<file path="src/rtl/mem_stall_ctrl.sv">
// Data-memory access controller: stalls the pipeline while a load/store is outstanding.
// Optional access timeout is enabled by defining MEM_TIMEOUT_EN.
module mem_stall_ctrl #(
  parameter logic [7:0] TIMEOUT_CYC = 8'd255
) (
  input  logic        clk_i,
  input  logic        rst_i,
  input  logic        MemRead_i,
  input  logic        MemWrite_i,
  input  logic [31:0] addr_i,
  input  logic [31:0] wrdata_i,
  output logic        mem_req_o,
  output logic        mem_we_o,
  output logic [31:0] mem_addr_o,
  output logic [31:0] mem_wdata_o,
  input  logic        mem_ack_i,
  input  logic [31:0] mem_rdata_i,
  output logic [31:0] rddata_o,
  output logic        stall_o,
  output logic        timeout_o
);

  localparam int DATA_W = 32;
  localparam logic [DATA_W-1:0] ABORT_DATA = 32'hDEAD_BEEF;

  typedef enum logic [1:0] {
    IDLE   = 2'd0,
    ACCESS = 2'd1,
    DONE   = 2'd2
  } state_t;

  state_t state, state_nxt;

  logic              req_any;
  logic              start;
  logic              to_hit;
  logic              we_q;
  logic [DATA_W-1:0] addr_q;
  logic [DATA_W-1:0] wdata_q;
  logic [DATA_W-1:0] rddata_q;

  assign req_any = MemRead_i | MemWrite_i;
  assign start   = (state == IDLE) && req_any;

`ifdef MEM_TIMEOUT_EN
  logic [7:0] to_cnt;
  logic       timeout_q;

  // Limit is reached on the TIMEOUT_CYC-th ACCESS cycle; an ack in that cycle wins.
  assign to_hit = (state == ACCESS) && !mem_ack_i && (to_cnt == TIMEOUT_CYC - 8'd1);

  always_ff @(posedge clk_i or posedge rst_i) begin
    if (rst_i) begin
      to_cnt <= 8'd0;
    end else if (start) begin
      to_cnt <= 8'd0;
    end else if ((state == ACCESS) && !mem_ack_i) begin
      to_cnt <= to_cnt + 8'd1;
    end
  end

  // Set only on the forced ACCESS->DONE edge, so it is high for that DONE cycle alone.
  always_ff @(posedge clk_i or posedge rst_i) begin
    if (rst_i) begin
      timeout_q <= 1'b0;
    end else begin
      timeout_q <= to_hit;
    end
  end

  assign timeout_o = timeout_q;
`else
  logic unused_timeout_cyc;

  assign unused_timeout_cyc = ^TIMEOUT_CYC;
  assign to_hit             = 1'b0;
  assign timeout_o          = 1'b0;
`endif

  always_ff @(posedge clk_i or posedge rst_i) begin
    if (rst_i) begin
      state <= IDLE;
    end else begin
      state <= state_nxt;
    end
  end

  // DONE ignores the request lines: they still belong to the instruction just completed.
  always_comb begin
    state_nxt = state;
    unique case (state)
      IDLE:    if (req_any) state_nxt = ACCESS;
      ACCESS:  if (mem_ack_i || to_hit) state_nxt = DONE;
      DONE:    state_nxt = IDLE;
      default: state_nxt = IDLE;
    endcase
  end

  // The IDLE stall term is combinational so the pipeline freezes in the request cycle.
  always_comb begin
    mem_req_o = 1'b0;
    mem_we_o  = 1'b0;
    stall_o   = 1'b0;
    unique case (state)
      IDLE: begin
        stall_o = req_any & ~rst_i;
      end
      ACCESS: begin
        mem_req_o = 1'b1;
        mem_we_o  = we_q;
        stall_o   = 1'b1;
      end
      default: begin
        mem_req_o = 1'b0;
      end
    endcase
  end

  // Write takes priority when both request lines are raised together.
  always_ff @(posedge clk_i or posedge rst_i) begin
    if (rst_i) begin
      addr_q  <= '0;
      wdata_q <= '0;
      we_q    <= 1'b0;
    end else if (start) begin
      addr_q  <= addr_i;
      wdata_q <= wrdata_i;
      we_q    <= MemWrite_i;
    end
  end

  always_ff @(posedge clk_i or posedge rst_i) begin
    if (rst_i) begin
      rddata_q <= '0;
    end else if ((state == ACCESS) && !we_q) begin
      if (mem_ack_i) begin
        rddata_q <= mem_rdata_i;
      end else if (to_hit) begin
        rddata_q <= ABORT_DATA;
      end
    end
  end

  assign mem_addr_o  = addr_q;
  assign mem_wdata_o = wdata_q;
  assign rddata_o    = rddata_q;

endmodule

</file>
<file path="config.mk">
export PLATFORM = asap7
export DESIGN_NAME = mem_stall_ctrl
export DESIGN_NICKNAME = d
export VERILOG_FILES = /design/src/rtl/mem_stall_ctrl.sv
export SDC_FILE = /design/constraint.sdc
export NUM_CORES = 1
export LEC_CHECK = 0
export BUFFER_PORTS_ARGS = -buffer_cell BUFx2_ASAP7_75t_R
export CAP_MARGIN = 10
export CORE_MARGIN = 2.5
export CORE_UTILIZATION = 51
export CORNER = BC
export CTS_CLUSTER_SIZE = 24
export DETAILED_ROUTE_END_ITERATION = 12
export PLACE_DENSITY_LB_ADDON = 0.12
export SLEW_MARGIN = 20
export SYNTH_ARGS = -nofsm -noshare
export SYNTH_HDL_FRONTEND = slang
export SYNTH_SLANG_ARGS = --single-unit
</file>
<file path="constraint.sdc">
# times in ps, capacitances in fF
create_clock -name clk_i -period 283 [get_ports clk_i]
set_clock_uncertainty 15 [all_clocks]
set_input_delay 56.6 -clock clk_i [delete_from_list [all_inputs] [get_ports clk_i]]
set_output_delay 56.6 -clock clk_i [all_outputs]
set_load 2 [all_outputs]
</file>
# == Word level (Yosys, flattened, before mapping) ==
# Index checks and enable logic that the tools add are counted.
# totals
regBits,99
in_bits,101
output_inout_bits,100
# classes
eq_ne,3
n_mux,7
n_bitwise,3
reduce_logical,6
# ops
op,count
two-way mux 32 bit,1
two-way mux 2 bit,2
"inequality test 2 bit, second input constant",2
one-hot mux 2 bit (2 select lines),1
AND reduction 2 bit,2
"== test 2 x 1 -> 1 bit, second input constant",1
logical AND 1 bit,2
logical NOT 2 bit,1
two-way mux 1 bit,2
one-hot mux 1 bit (2 select lines),1
AND 1 bit,1
logical NOT 1 bit,1
NOT 1 bit,1
bitwise OR 1 bit,1

# == Longest topological paths before layout ==
# Gate-level depths: netlist of run 1.
# logic_depth
word_depth,3
mapped_depth,5
ltp_nobuf,3

# == Least setup slack after synthesis of run 1 ==
# OpenSTA, ideal clock, no wires.
# synth_path
kind,flip-flop to output port
startpoint,register state[0]
endpoint,output mem_we_o
arrival_ps,119.3
t_required_ps,211.4
path_slack_ps,92.1
stages_incl_launch_ff,4
n_path_buf,1
cell_sequence,DFFASRHQNx1 > INVx3 > BUFx2 > AND3x1
# synth_between
elab_chain_len,2
# synth_lines
item,line_no,source
start: declaration,32,"state_t state, state_nxt;"
start signal: assignment,84,state <= state_nxt;
== test 2 x 1 -> 1 bit,104,unique case (state)
two-way mux 1 bit,104,
end: declaration,13,"output logic mem_we_o,"
# No other way between the ends.

# == Worst setup path in the final report of run 1 ==
# layout_path
startpoint,register state[0]
endpoint,output mem_req_o
# layout_between
elab_chain_len,2
# layout_lines
item,line_no,source
== test 2 x 1 -> 1 bit,104,
two-way mux 1 bit,104,
end: declaration,12,"output logic mem_req_o,"
# No other way between the ends.

==> out/qor.csv, run 1 <==
stage,metric,value,unit
worst_setup_path,"critical path fanouts, max",37,
yosys,proportion of synthesized chip area in sequential cells,55.73,%
worst_hold_path,endpoint with the worst hold slack,mem_wdata_o[6],
route,number of nets with antenna violations after detailed routing,0,
final_layout,final non-filler cell area,88.59,µm²
clock_network,TritonCTS clock tree,done,
worst_setup_path,register-to-register setup slack,56,ps
yosys,async set-or-reset flop fraction in the synthesized netlist,100.0,%
timing,normalized max-slew margin,69.06,%
route,Routed WL,1.792,mm
route,routed length on M2,533,µm
timing,fmax,3.814,GHz
clock_network,# H-tree levels,3,
timing,Slew @ Worst Pin,99.01,ps
global_routing,global-route wire length before repair,2.683,mm
yosys,largest family of logic cells by synthesized area,compound AO/OA/AOI/OAI gates,
worst_setup_path,crit-path cells,"INVx3, AND2x2, BUFx2",
worst_hold_path,start point of the worst min-delay path,wrdata_i[6],
route,drt first pass iters,4,
final_layout,final standard cell utilization of the core,69.90,%
worst_hold_path,type of the most critical hold path,input pin to register,
worst_hold_path,Hold Crit Depth,2,
place,placed wire-length estimate,1.425,mm
yosys,unique cell type count in the Yosys netlist,20,
floorplan,area enclosed by the die boundary,272.0,µm²
timing,worst hold slack across all endpoints,5.147,ps
route,M3 wirelength from detailed routing,743,µm
global_routing,maximum number of pins on one net before global-route repair,65,
route,detailed-route vias per instance,6.012,
floorplan,area of the core,126.7,µm²
place,Port-buffer cells,199,
yosys,compound-gate portion of the synthesized area,16.04,%
route,routed wirelength normalized by instance count,2.123,µm
route,starting DRC count in detailed routing,112,
power_and_ir_drop,static leakage,0.04340,µW
worst_setup_path,worst setup path category,register to output port,
clock_network,CTS root buf,BUFx4,
timing,Sum Neg Setup Slack,0,ps
clock_network,clock latency on the worst-skew pair,48,ps
clock_network,CTS clock-pin slew for the worst setup and hold paths,21,ps
worst_setup_path,worst r2r src,state[0],
floorplan,top-level I/O count,201,
yosys,dominant synthesized flop cell,DFFASRHQNx1,
global_routing,vias in the first global route,4909,
final_layout,"most common cell after layout, fill and taps aside",BUFx2,
yosys,warning count from the yosys run,1,
yosys,mean area per synthesized cell,0.1427,µm²
final_layout,number of antenna repair diodes,0,
power_and_ir_drop,largest voltage drop on the vdd net,8.840,mV
power_and_ir_drop,total power,2698,µW
timing,Final Hold Fails,0,
worst_setup_path,number of cell instances on the worst register-to-register path,4,
yosys,"post-synthesis share of cell area spent on full adders, half adders and majority gates",0,%
route,highest metal layer with signal wires,M5,
final_layout,multi-input gate area in the final layout,20.85,µm²
worst_setup_path,Crit-path slowest cell,DFFASRHQNx1,
floorplan,die width,16.49,µm
yosys,post-synthesis cell count,472,
clock_network,Post-CTS Setup Inserts,0,
final_layout,storage element area,37.53,µm²
timing,endpoints failing setup,0,
floorplan,Die Span Y,16.49,µm
run_status,result of the run,"finished, final reports clean",
global_routing,global-route usage over all layers,7.935,%
clock_network,maximum root-to-sink buffer count,2,
timing,minimum period implied by the final worst setup slack,262.2,ps
yosys,Netlist Area Pre-Place,67.35,µm²
clock_network,Sink Count,99,
worst_setup_path,number of buffers and inverters on the critical path,2,
worst_setup_path,category of the worst setup path capture point,output port,
final_layout,net total in the final layout,859,
clock_network,number of clock buffers inserted by TritonCTS,9,
run,max-cap check violation count,0,
route,routed length on M4,329,µm
place,final weighted congestion in routability-driven placement,0.5595,
floorplan,Initial Utilization,53.14,%
final_layout,area growth from synthesis to layout,31.54,%
worst_setup_path,delay of the slowest cell on the worst path,63,ps
final_layout,fraction of final layout cells sized beyond drive strength 1,46.85,%
power_and_ir_drop,power per cell area,30460,nW/µm²
yosys,simple-gate portion of the synthesized area,14.92,%
timing,share of the clock period used by the worst path after layout,92.66,%
route,via count,5074,
clock_network,CTS hold repair buffers,0,
timing,Slew Limit Fails,0,
place,placed instance area,86.61,µm²
yosys,flip-flop and latch count after synthesis,99,
timing,setup repair after global routing missed its margin,false,
worst_setup_path,"Data arrival, critical path",191,ps
global_routing,Overflow after GRT,0,
worst_setup_path,"CP delay by family, top",flip-flops,
worst_setup_path,Required @ worst endpoint,211,ps
final_layout,"commonest cells after routing, fill and taps aside","200 x BUFx2, 132 x INVx1, 99 x DFFASRHQNx1, 99 x TIEHIx1, 65 x OA21x2",
yosys,area share of xor/xnor cells in the synthesized design,0,%
worst_setup_path,RR Endpoint,mem_addr_o[28],
worst_setup_path,critical path startpoint category,register,
clock_network,number of resized instances in the post-cts repair step,0,
route,DRC violation count after routing,0,
floorplan,Std-Cell Rows,41,
final_layout,fill cell instance count of the final layout,737,
-- worst max path at each step --
stage	from	to	slack [ps]	depth (start not counted)
4_1_cts	state[0]	mem_req_o	21	3
3_5_place_dp	state[1]	mem_addr_o[2]	70	4
6_report	state[0]	mem_req_o	21	3
5_1_grt	state[0]	mem_req_o	15	3
3_3_place_gp	state[1]	mem_wdata_o[24]	75	4
2_1_floorplan	rst_i	mem_addr_o[0]	30	1
-- where the power goes --
| part | switching (µW) | total, µW | internal [µW] | leakage [µW] |
|---|---|---|---|---|
| logic | 638 | 1300 | 664 | 0.0296 |
| clock network | 166 | 342 | 176 | 0.00164 |
| registers | 125 | 1050 | 930 | 0.0122 |
| total | 929 | 2700 | 1770 | 0.0434 |
-- metrics by stage --
step / cells / setup slack [ps]
2_1_floorplan: 570 / 29.79
3_3_place_gp: 829 / 74.69
3_5_place_dp: 829 / 70.38
4_1_cts: 844 / 20.78
5_1_grt: 844 / 15.13
6_report: 844 / 20.77
-- cells in the mapped netlist (all sizes together), types with 2 or more instances --
master     count  area [µm²]
DFFASRHQN     99       37.53
AND3           3      0.2624
OR2           64       5.599
AND5          32       3.732
AOI21         33       3.849
INV          134       5.890
OA21          65       6.634
BUF           32       2.989
NOR2           2      0.1750
-- flip-flops by register name (all words and copies together) (netlist names) --
signal       cells
rddata_o        32
mem_addr_o      32
state            2
we_q             1
mem_wdata_o     32
-- cell families after synthesis --
logic type | Yosys count
flip-flops | 99
AND/OR/NAND/NOR | 104
AO/OA/AOI/OAI | 101
other | 2
buffers and inverters | 166
-- worst register-to-register path: stages, from the launching register on --
cell and delay (ps):
DFFASRHQNx1 62, INVx3 30, OR3x1 32, BUFx6f 25, OA21x2 60
-- metal layers --
layer,up-vias,track usage (%)
M1,1928,-
M2,2631,14.31
M3,386,14.33
M4,129,6.541
M5,0,4.476
M6,0,0
M7,-,0
-- area by class of cell --
type / count / area share (%)
clock buffer: 15 / 2.238
tie: 100 / 4.937
sequential: 99 / 42.36
inverter: 134 / 6.666
tap: 82 / 2.699
multi-input combinational: 205 / 23.54
timing repair buffer: 209 / 17.56
Power figures use the tool's default switching activity.
==> run 2: changes to the inputs <==
- ABC_AREA: default -> 1
- CORE_UTILIZATION: 51 -> 53
==> out/qor.csv, run 2 <==
stage,metric,value,unit,change
timing,Final Hold Fails,0,,unchanged
floorplan,area enclosed by the die boundary,299.4,µm²,was 272.0 µm²
global_routing,global-route usage over all layers,7.922,%,was 7.935%
timing,minimum period implied by the final worst setup slack,249.7,ps,was 262.2 ps
power_and_ir_drop,total power,3120,µW,was 2698 µW
route,M3 wirelength from detailed routing,859,µm,was 743 µm
global_routing,Overflow after GRT,0,,unchanged
timing,setup repair after global routing missed its margin,false,,unchanged
route,starting DRC count in detailed routing,152,,was 112
yosys,dominant synthesized flop cell,DFFASRHQNx1,,unchanged
global_routing,maximum number of pins on one net before global-route repair,100,,was 65
route,routed length on M2,599,µm,was 533 µm
power_and_ir_drop,largest voltage drop on the vdd net,10.15,mV,was 8.840 mV
route,routed length on M4,325,µm,was 329 µm
global_routing,vias in the first global route,5375,,was 4909
global_routing,global-route wire length before repair,2.973,mm,was 2.683 mm
yosys,mean area per synthesized cell,0.1489,µm²,was 0.1427 µm²
worst_setup_path,"Data arrival, critical path",178,ps,was 191 ps
timing,fmax,4.004,GHz,was 3.814 GHz
yosys,area share of xor/xnor cells in the synthesized design,0,%,unchanged
clock_network,clock latency on the worst-skew pair,49,ps,was 48 ps
route,detailed-route vias per instance,5.982,,was 6.012
yosys,"area leader, netlist",DFFASRHQNx1,,unchanged
place,final weighted congestion in routability-driven placement,0.5532,,was 0.5595
worst_setup_path,"critical path fanouts, max",5,,was 37
worst_setup_path,worst r2r src,state[1],,was state[0]
worst_setup_path,critical path startpoint category,register,,unchanged
final_layout,area growth from synthesis to layout,29.91,%,was 31.54%
final_layout,storage element area,37.53,µm²,unchanged
final_layout,"most common cell after layout, fill and taps aside",BUFx2,,unchanged
worst_setup_path,Crit-path slowest cell,DFFASRHQNx1,,unchanged
clock_network,number of clock buffers inserted by TritonCTS,9,,unchanged
timing,Slew Limit Fails,0,,unchanged
power_and_ir_drop,static leakage,0.04143,µW,was 0.04340 µW
worst_hold_path,Hold Crit Depth,3,,was 2
route,routed wirelength normalized by instance count,2.053,µm,was 2.123 µm
worst_setup_path,number of buffers and inverters on the critical path,1,,was 2
final_layout,fill cell instance count of the final layout,765,,was 737
clock_network,TritonCTS clock tree,done,,unchanged
final_layout,net total in the final layout,976,,was 859
timing,normalized max-slew margin,48.99,%,was 69.06%
yosys,unique cell type count in the Yosys netlist,22,,was 20
worst_setup_path,crit-path cells,"NAND2x2, NOR2x1, BUFx2",,"was INVx3, AND2x2, BUFx2"
floorplan,area of the core,145.6,µm²,was 126.7 µm²
yosys,top cell types by occurrence after synthesis,"163 x INVx1, 132 x OAI21x1, 99 x DFFASRHQNx1",,"was 133 x INVx1, 99 x DFFASRHQNx1, 65 x OA21x2"
floorplan,Std-Cell Rows,44,,was 41
final_layout,fraction of final layout cells sized beyond drive strength 1,35.00,%,was 46.85%
timing,share of the clock period used by the worst path after layout,88.25,%,was 92.66%
worst_setup_path,launch point of the critical path,state[1],,was state[0]
worst_setup_path,"CP delay by family, top",flip-flops,,unchanged
yosys,top-area cell type share of the netlist area,46.77,%,was 55.73%
power_and_ir_drop,power per cell area,29930,nW/µm²,was 30460 nW/µm²
place,placed wire-length estimate,1.520,mm,was 1.425 mm
final_layout,multi-input gate area in the final layout,30.76,µm²,was 20.85 µm²
worst_setup_path,total number of cells along the worst setup path,3,,unchanged
yosys,most frequent cell after synthesis,INVx1,,unchanged
yosys,post-synthesis cell count,539,,was 472
yosys,proportion of synthesized chip area in sequential cells,46.77,%,was 55.73%
worst_hold_path,type of the most critical hold path,input pin to register,,unchanged
run,max-cap check violation count,0,,unchanged
floorplan,top-level I/O count,201,,unchanged
clock_network,CTS clock-pin slew for the worst setup and hold paths,20,ps,was 21 ps
yosys,"post-synthesis share of cell area spent on full adders, half adders and majority gates",0,%,unchanged
final_layout,number of antenna repair diodes,0,,unchanged
route,number of nets with antenna violations after detailed routing,0,,unchanged
worst_setup_path,end point of the critical path,mem_we_o,,was mem_req_o
clock_network,number of resized instances in the post-cts repair step,0,,unchanged
worst_setup_path,Required @ worst endpoint,211,ps,about the same
worst_setup_path,RR Endpoint,rddata_o[3],,was mem_addr_o[28]
worst_setup_path,delay of the slowest cell on the worst path,65,ps,was 63 ps
worst_setup_path,category of the worst setup path capture point,output port,,unchanged
worst_setup_path,register-to-register setup slack,56,ps,about the same
yosys,largest family of logic cells by synthesized area,compound AO/OA/AOI/OAI gates,,unchanged
worst_setup_path,worst setup path category,register to output port,,unchanged
floorplan,Die Span Y,17.30,µm,was 16.49 µm
final_layout,"commonest cells after routing, fill and taps aside","252 x BUFx2, 162 x INVx1, 132 x OAI21x1",,"was 200 x BUFx2, 132 x INVx1, 99 x DFFASRHQNx1, 99 x TIEHIx1, 65 x OA21x2"
route,drt first pass iters,4,,unchanged
clock_network,maximum root-to-sink buffer count,2,,unchanged
place,Port-buffer cells,199,,unchanged
clock_network,CTS root buf,BUFx4,,unchanged
clock_network,Sink Count,99,,unchanged
yosys,flip-flop and latch count after synthesis,99,,unchanged
yosys,Area contributors post-synth,"DFFASRHQNx1 47%, OAI21x1 19%, INVx1 8.9%",,"was DFFASRHQNx1 56%, OA21x2 9.9%, INVx1 8.6%"
yosys,Netlist Area Pre-Place,80.23,µm²,was 67.35 µm²
clock_network,# H-tree levels,3,,unchanged
timing,endpoints failing setup,0,,unchanged
timing,Slew @ Worst Pin,163.2,ps,was 99.01 ps
yosys,async set-or-reset flop fraction in the synthesized netlist,100.0,%,unchanged
route,via count,5791,,was 5074
floorplan,die width,17.30,µm,was 16.49 µm
timing,Sum Neg Setup Slack,0,ps,unchanged
worst_setup_path,number of cell instances on the worst register-to-register path,4,,unchanged
floorplan,Initial Utilization,55.10,%,was 53.14%
yosys,compound-gate portion of the synthesized area,23.84,%,was 16.04%
yosys,simple-gate portion of the synthesized area,14.43,%,was 14.92%
route,Routed WL,1.987,mm,was 1.792 mm
run_status,result of the run,"finished, final reports clean",,unchanged
route,DRC violation count after routing,0,,unchanged
yosys,warning count from the yosys run,1,,unchanged
[run 2: kinds of logic after synthesis]
family / after synthesis
compound gates: 164
other cells: 2
buf+inv: 201
flops: 99
simple gates: 73
[run 2: final cells by class]
class / count / share of cell area [%]
Multi-Input combinational cell: 237 / 29.51
Clock buffer: 16 / 1.916
Sequential cell: 99 / 36.01
Tap cell: 88 / 2.462
Inverter: 166 / 7.022
Tie cell: 100 / 4.196
Timing Repair Buffer: 262 / 18.88
[run 2: worst min path at each step]
stage                    from         endpoint  slack [ps]
5_1_grt             addr_i[3]    mem_addr_o[3]        0.01
6_report         wrdata_i[25]  mem_wdata_o[25]           1
4_1_cts          wrdata_i[26]  mem_wdata_o[26]       0.006
2_1_floorplan   mem_addr_o[0]    mem_addr_o[0]          34
3_3_place_gp   mem_wdata_o[2]   mem_wdata_o[2]          29
3_5_place_dp   mem_addr_o[17]   mem_addr_o[17]          30
[run 2: where the power goes]
group	total, µW	internal [µW]	switching [µW]	leakage, µW
logic	1770	613	1160	0.0282
registers	1010	916	89.2	0.0116
clock network	341	172	169	0.00161
[run 2: repair_timing]
item | 4_1_cts | 5_1_grt
hold buffers | 21 | 30
setup buffers | 0 | 0
hold endpoints to repair | 21 | 30
[run 2: metal layers]
metal  vias to the layer above  GRT usage (%)  share of wire (%)
M2                        3041          14.61                 30
M5                           6          5.404                 10
M6                           2              0                  0
M1                        2169              -                  -
M4                         139          5.866                 16
M7                           -              0                  0
M3                         434          13.68                 43
[run 2: through the flow]
| step | setup slack, ps | instances | cell area (µm²) | hold slack (ps) | utilization (%) |
|---|---|---|---|---|---|
| 3_3_place_gp | 78.80 | 901 | 98.52 | 29.16 | 67.65 |
| 6_report | 33.26 | 968 | 104.2 | 1.275 | 71.58 |
| 5_1_grt | 25.98 | 968 | 104.2 | 0.01347 | 71.58 |
| 2_1_floorplan | 14.79 | 637 | 84.53 | 33.94 | - |
| 3_5_place_dp | 71.42 | 901 | 98.52 | 29.72 | 67.65 |
| 4_1_cts | 31.59 | 938 | 102.0 | 0.006203 | 70.07 |
[run 2: worst min-delay path, delay by kind of cell]
family	cells	cell delay, ps
buffers and inverters	2	17
AO/OA/AOI/OAI	1	6
==> run 3: changes to the inputs <==
- CORE_UTILIZATION: 53 -> 50
==> out/qor.csv, run 3 (synthesis results as in run 2) <==
stage,metric,value,unit,change
place,final weighted congestion in routability-driven placement,0.5488,,was 0.5532
final_layout,area growth from synthesis to layout,30.33,%,was 29.91%
timing,Slew Limit Fails,0,,unchanged
worst_setup_path,"critical path fanouts, max",6,,was 5
timing,endpoints failing setup,0,,unchanged
floorplan,Die Span Y,17.67,µm,was 17.30 µm
clock_network,CTS root buf,BUFx4,,unchanged
global_routing,Overflow after GRT,0,,unchanged
final_layout,final cell count without fillers,971,,was 968
final_layout,final non-filler cell area,104.6,µm²,was 104.2 µm²
route,detailed-route vias per instance,5.927,,was 5.982
final_layout,fraction of final layout cells sized beyond drive strength 1,34.93,%,was 35.00%
worst_setup_path,critical path startpoint category,register,,unchanged
route,starting DRC count in detailed routing,118,,was 152
place,placed cells,904,,was 901
timing,worst hold slack across all endpoints,1.769,ps,was 1.275 ps
place,placed instance area,98.90,µm²,was 98.52 µm²
run_status,result of the run,"finished, final reports clean",,unchanged
clock_network,clock latency on the worst-skew pair,48,ps,was 49 ps
global_routing,global-route usage over all layers,7.717,%,was 7.922%
floorplan,top-level I/O count,201,,unchanged
timing,Sum Neg Setup Slack,0,ps,unchanged
final_layout,"commonest cells after routing, fill and taps aside","253 x BUFx2, 162 x INVx1, 132 x OAI21x1",,"was 252 x BUFx2, 162 x INVx1, 132 x OAI21x1"
power_and_ir_drop,largest voltage drop on the vdd net,10.34,mV,was 10.15 mV
route,DRC violation count after routing,0,,unchanged
global_routing,maximum number of pins on one net before global-route repair,100,,unchanged
floorplan,die width,17.67,µm,was 17.30 µm
route,drt first pass iters,4,,unchanged
global_routing,global-route wire length before repair,2.997,mm,was 2.973 mm
run,max-cap check violation count,0,,unchanged
worst_hold_path,type of the most critical hold path,input pin to register,,unchanged
timing,normalized max-slew margin,47.93,%,was 48.99%
final_layout,net total in the final layout,975,,was 976
power_and_ir_drop,static leakage,0.04179,µW,was 0.04143 µW
clock_network,CTS clock-pin slew for the worst setup and hold paths,21,ps,was 20 ps
clock_network,number of clock buffers inserted by TritonCTS,9,,unchanged
timing,share of the clock period used by the worst path after layout,91.25,%,was 88.25%
place,Port-buffer cells,199,,unchanged
global_routing,vias in the first global route,5386,,was 5375
timing,Slew @ Worst Pin,166.6,ps,was 163.2 ps
worst_setup_path,worst setup path category,register to output port,,unchanged
floorplan,area enclosed by the die boundary,312.1,µm²,was 299.4 µm²
clock_network,maximum root-to-sink buffer count,2,,unchanged
floorplan,Initial Utilization,51.34,%,was 55.10%
place,placed wire-length estimate,1.523,mm,was 1.520 mm
floorplan,area of the core,156.3,µm²,was 145.6 µm²
clock_network,Sink Count,99,,unchanged
final_layout,fill cell instance count of the final layout,816,,was 765
clock_network,# H-tree levels,3,,unchanged
worst_setup_path,Required @ worst endpoint,211,ps,about the same
route,via count,5755,,was 5791
floorplan,Std-Cell Rows,46,,was 44
timing,Final Hold Fails,0,,unchanged
final_layout,number of antenna repair diodes,0,,unchanged
timing,minimum period implied by the final worst setup slack,258.2,ps,was 249.7 ps
final_layout,"most common cell after layout, fill and taps aside",BUFx2,,unchanged
timing,fmax,3.872,GHz,was 4.004 GHz
route,routed wirelength normalized by instance count,2.088,µm,was 2.053 µm
power_and_ir_drop,total power,3141,µW,was 3120 µW
power_and_ir_drop,power per cell area,30030,nW/µm²,was 29930 nW/µm²
worst_setup_path,"Data arrival, critical path",187,ps,was 178 ps
route,Routed WL,2.027,mm,was 1.987 mm
timing,setup repair after global routing missed its margin,false,,unchanged
route,number of nets with antenna violations after detailed routing,0,,unchanged
clock_network,TritonCTS clock tree,done,,unchanged
worst_setup_path,category of the worst setup path capture point,output port,,unchanged
==> run 3: per-layer routing <==
layer  vias to the layer above  GRT usage, %  routed length, µm
M7                           -             0                  0
M1                        2170             -                  -
M4                         121         5.052                278
M6                           0             0                  0
M5                           0         3.916                160
M3                         348         13.96                907
M2                        3116         15.32                681
==> run 3: critical path, cell delays in order, from the launching register on <==
cell	delay [ps]
DFFASRHQNx1	66
NAND2x2	38
OAI21x1	13
BUFx2	19
==> run 3: timing repair <==
action                    CTS  global route
setup buffers               0             0
hold buffers               25            26
hold endpoints to repair   25            26
gates resized for setup     0             0
==> run 3: power breakdown <==
group / switching [µW] / internal (µW) / leakage, µW / total (µW)
clock network: 168 / 169 / 0.00158 / 337
registers: 89.0 / 916 / 0.0116 / 1010
logic: 1170 / 630 / 0.0286 / 1800
==> run 3: cell type report <==
type,count,area (µm²),area share (%)
Multi-Input combinational cell,237,30.76,29.42
Timing Repair Buffer,261,19.95,19.07
Inverter,166,7.319,6.999
Tap cell,92,2.683,2.566
Tie cell,100,4.374,4.183
Sequential cell,99,37.53,35.89
Clock buffer,16,1.954,1.868
==> run 3: final timing paths <==
| kind | depth (start not counted) | from | slack [ps] | endpoint |
|---|---|---|---|---|
| max in group asynchronous | 3 | rst_i | 189 | rddata_o[14] |
| setup reg to reg | 4 | state[1] | 57 | rddata_o[31] |
| min in group asynchronous | 3 | rst_i | 22 | mem_wdata_o[23] |
| hold / removal | 3 | wrdata_i[29] | 2 | mem_wdata_o[29] |
| setup / recovery | 3 | state[1] | 25 | stall_o |
| hold reg to reg | 3 | mem_addr_o[24] | 30 | mem_addr_o[24] |
==> run 3: metrics by stage <==
step / setup WS (ps) / util [%]
floorplan: 14.79 / -
global placement: 75.67 / 63.29
detailed placement: 74.41 / 63.29
CTS: 23.30 / 65.70
global route: 17.67 / 66.92
finish: 24.75 / 66.92
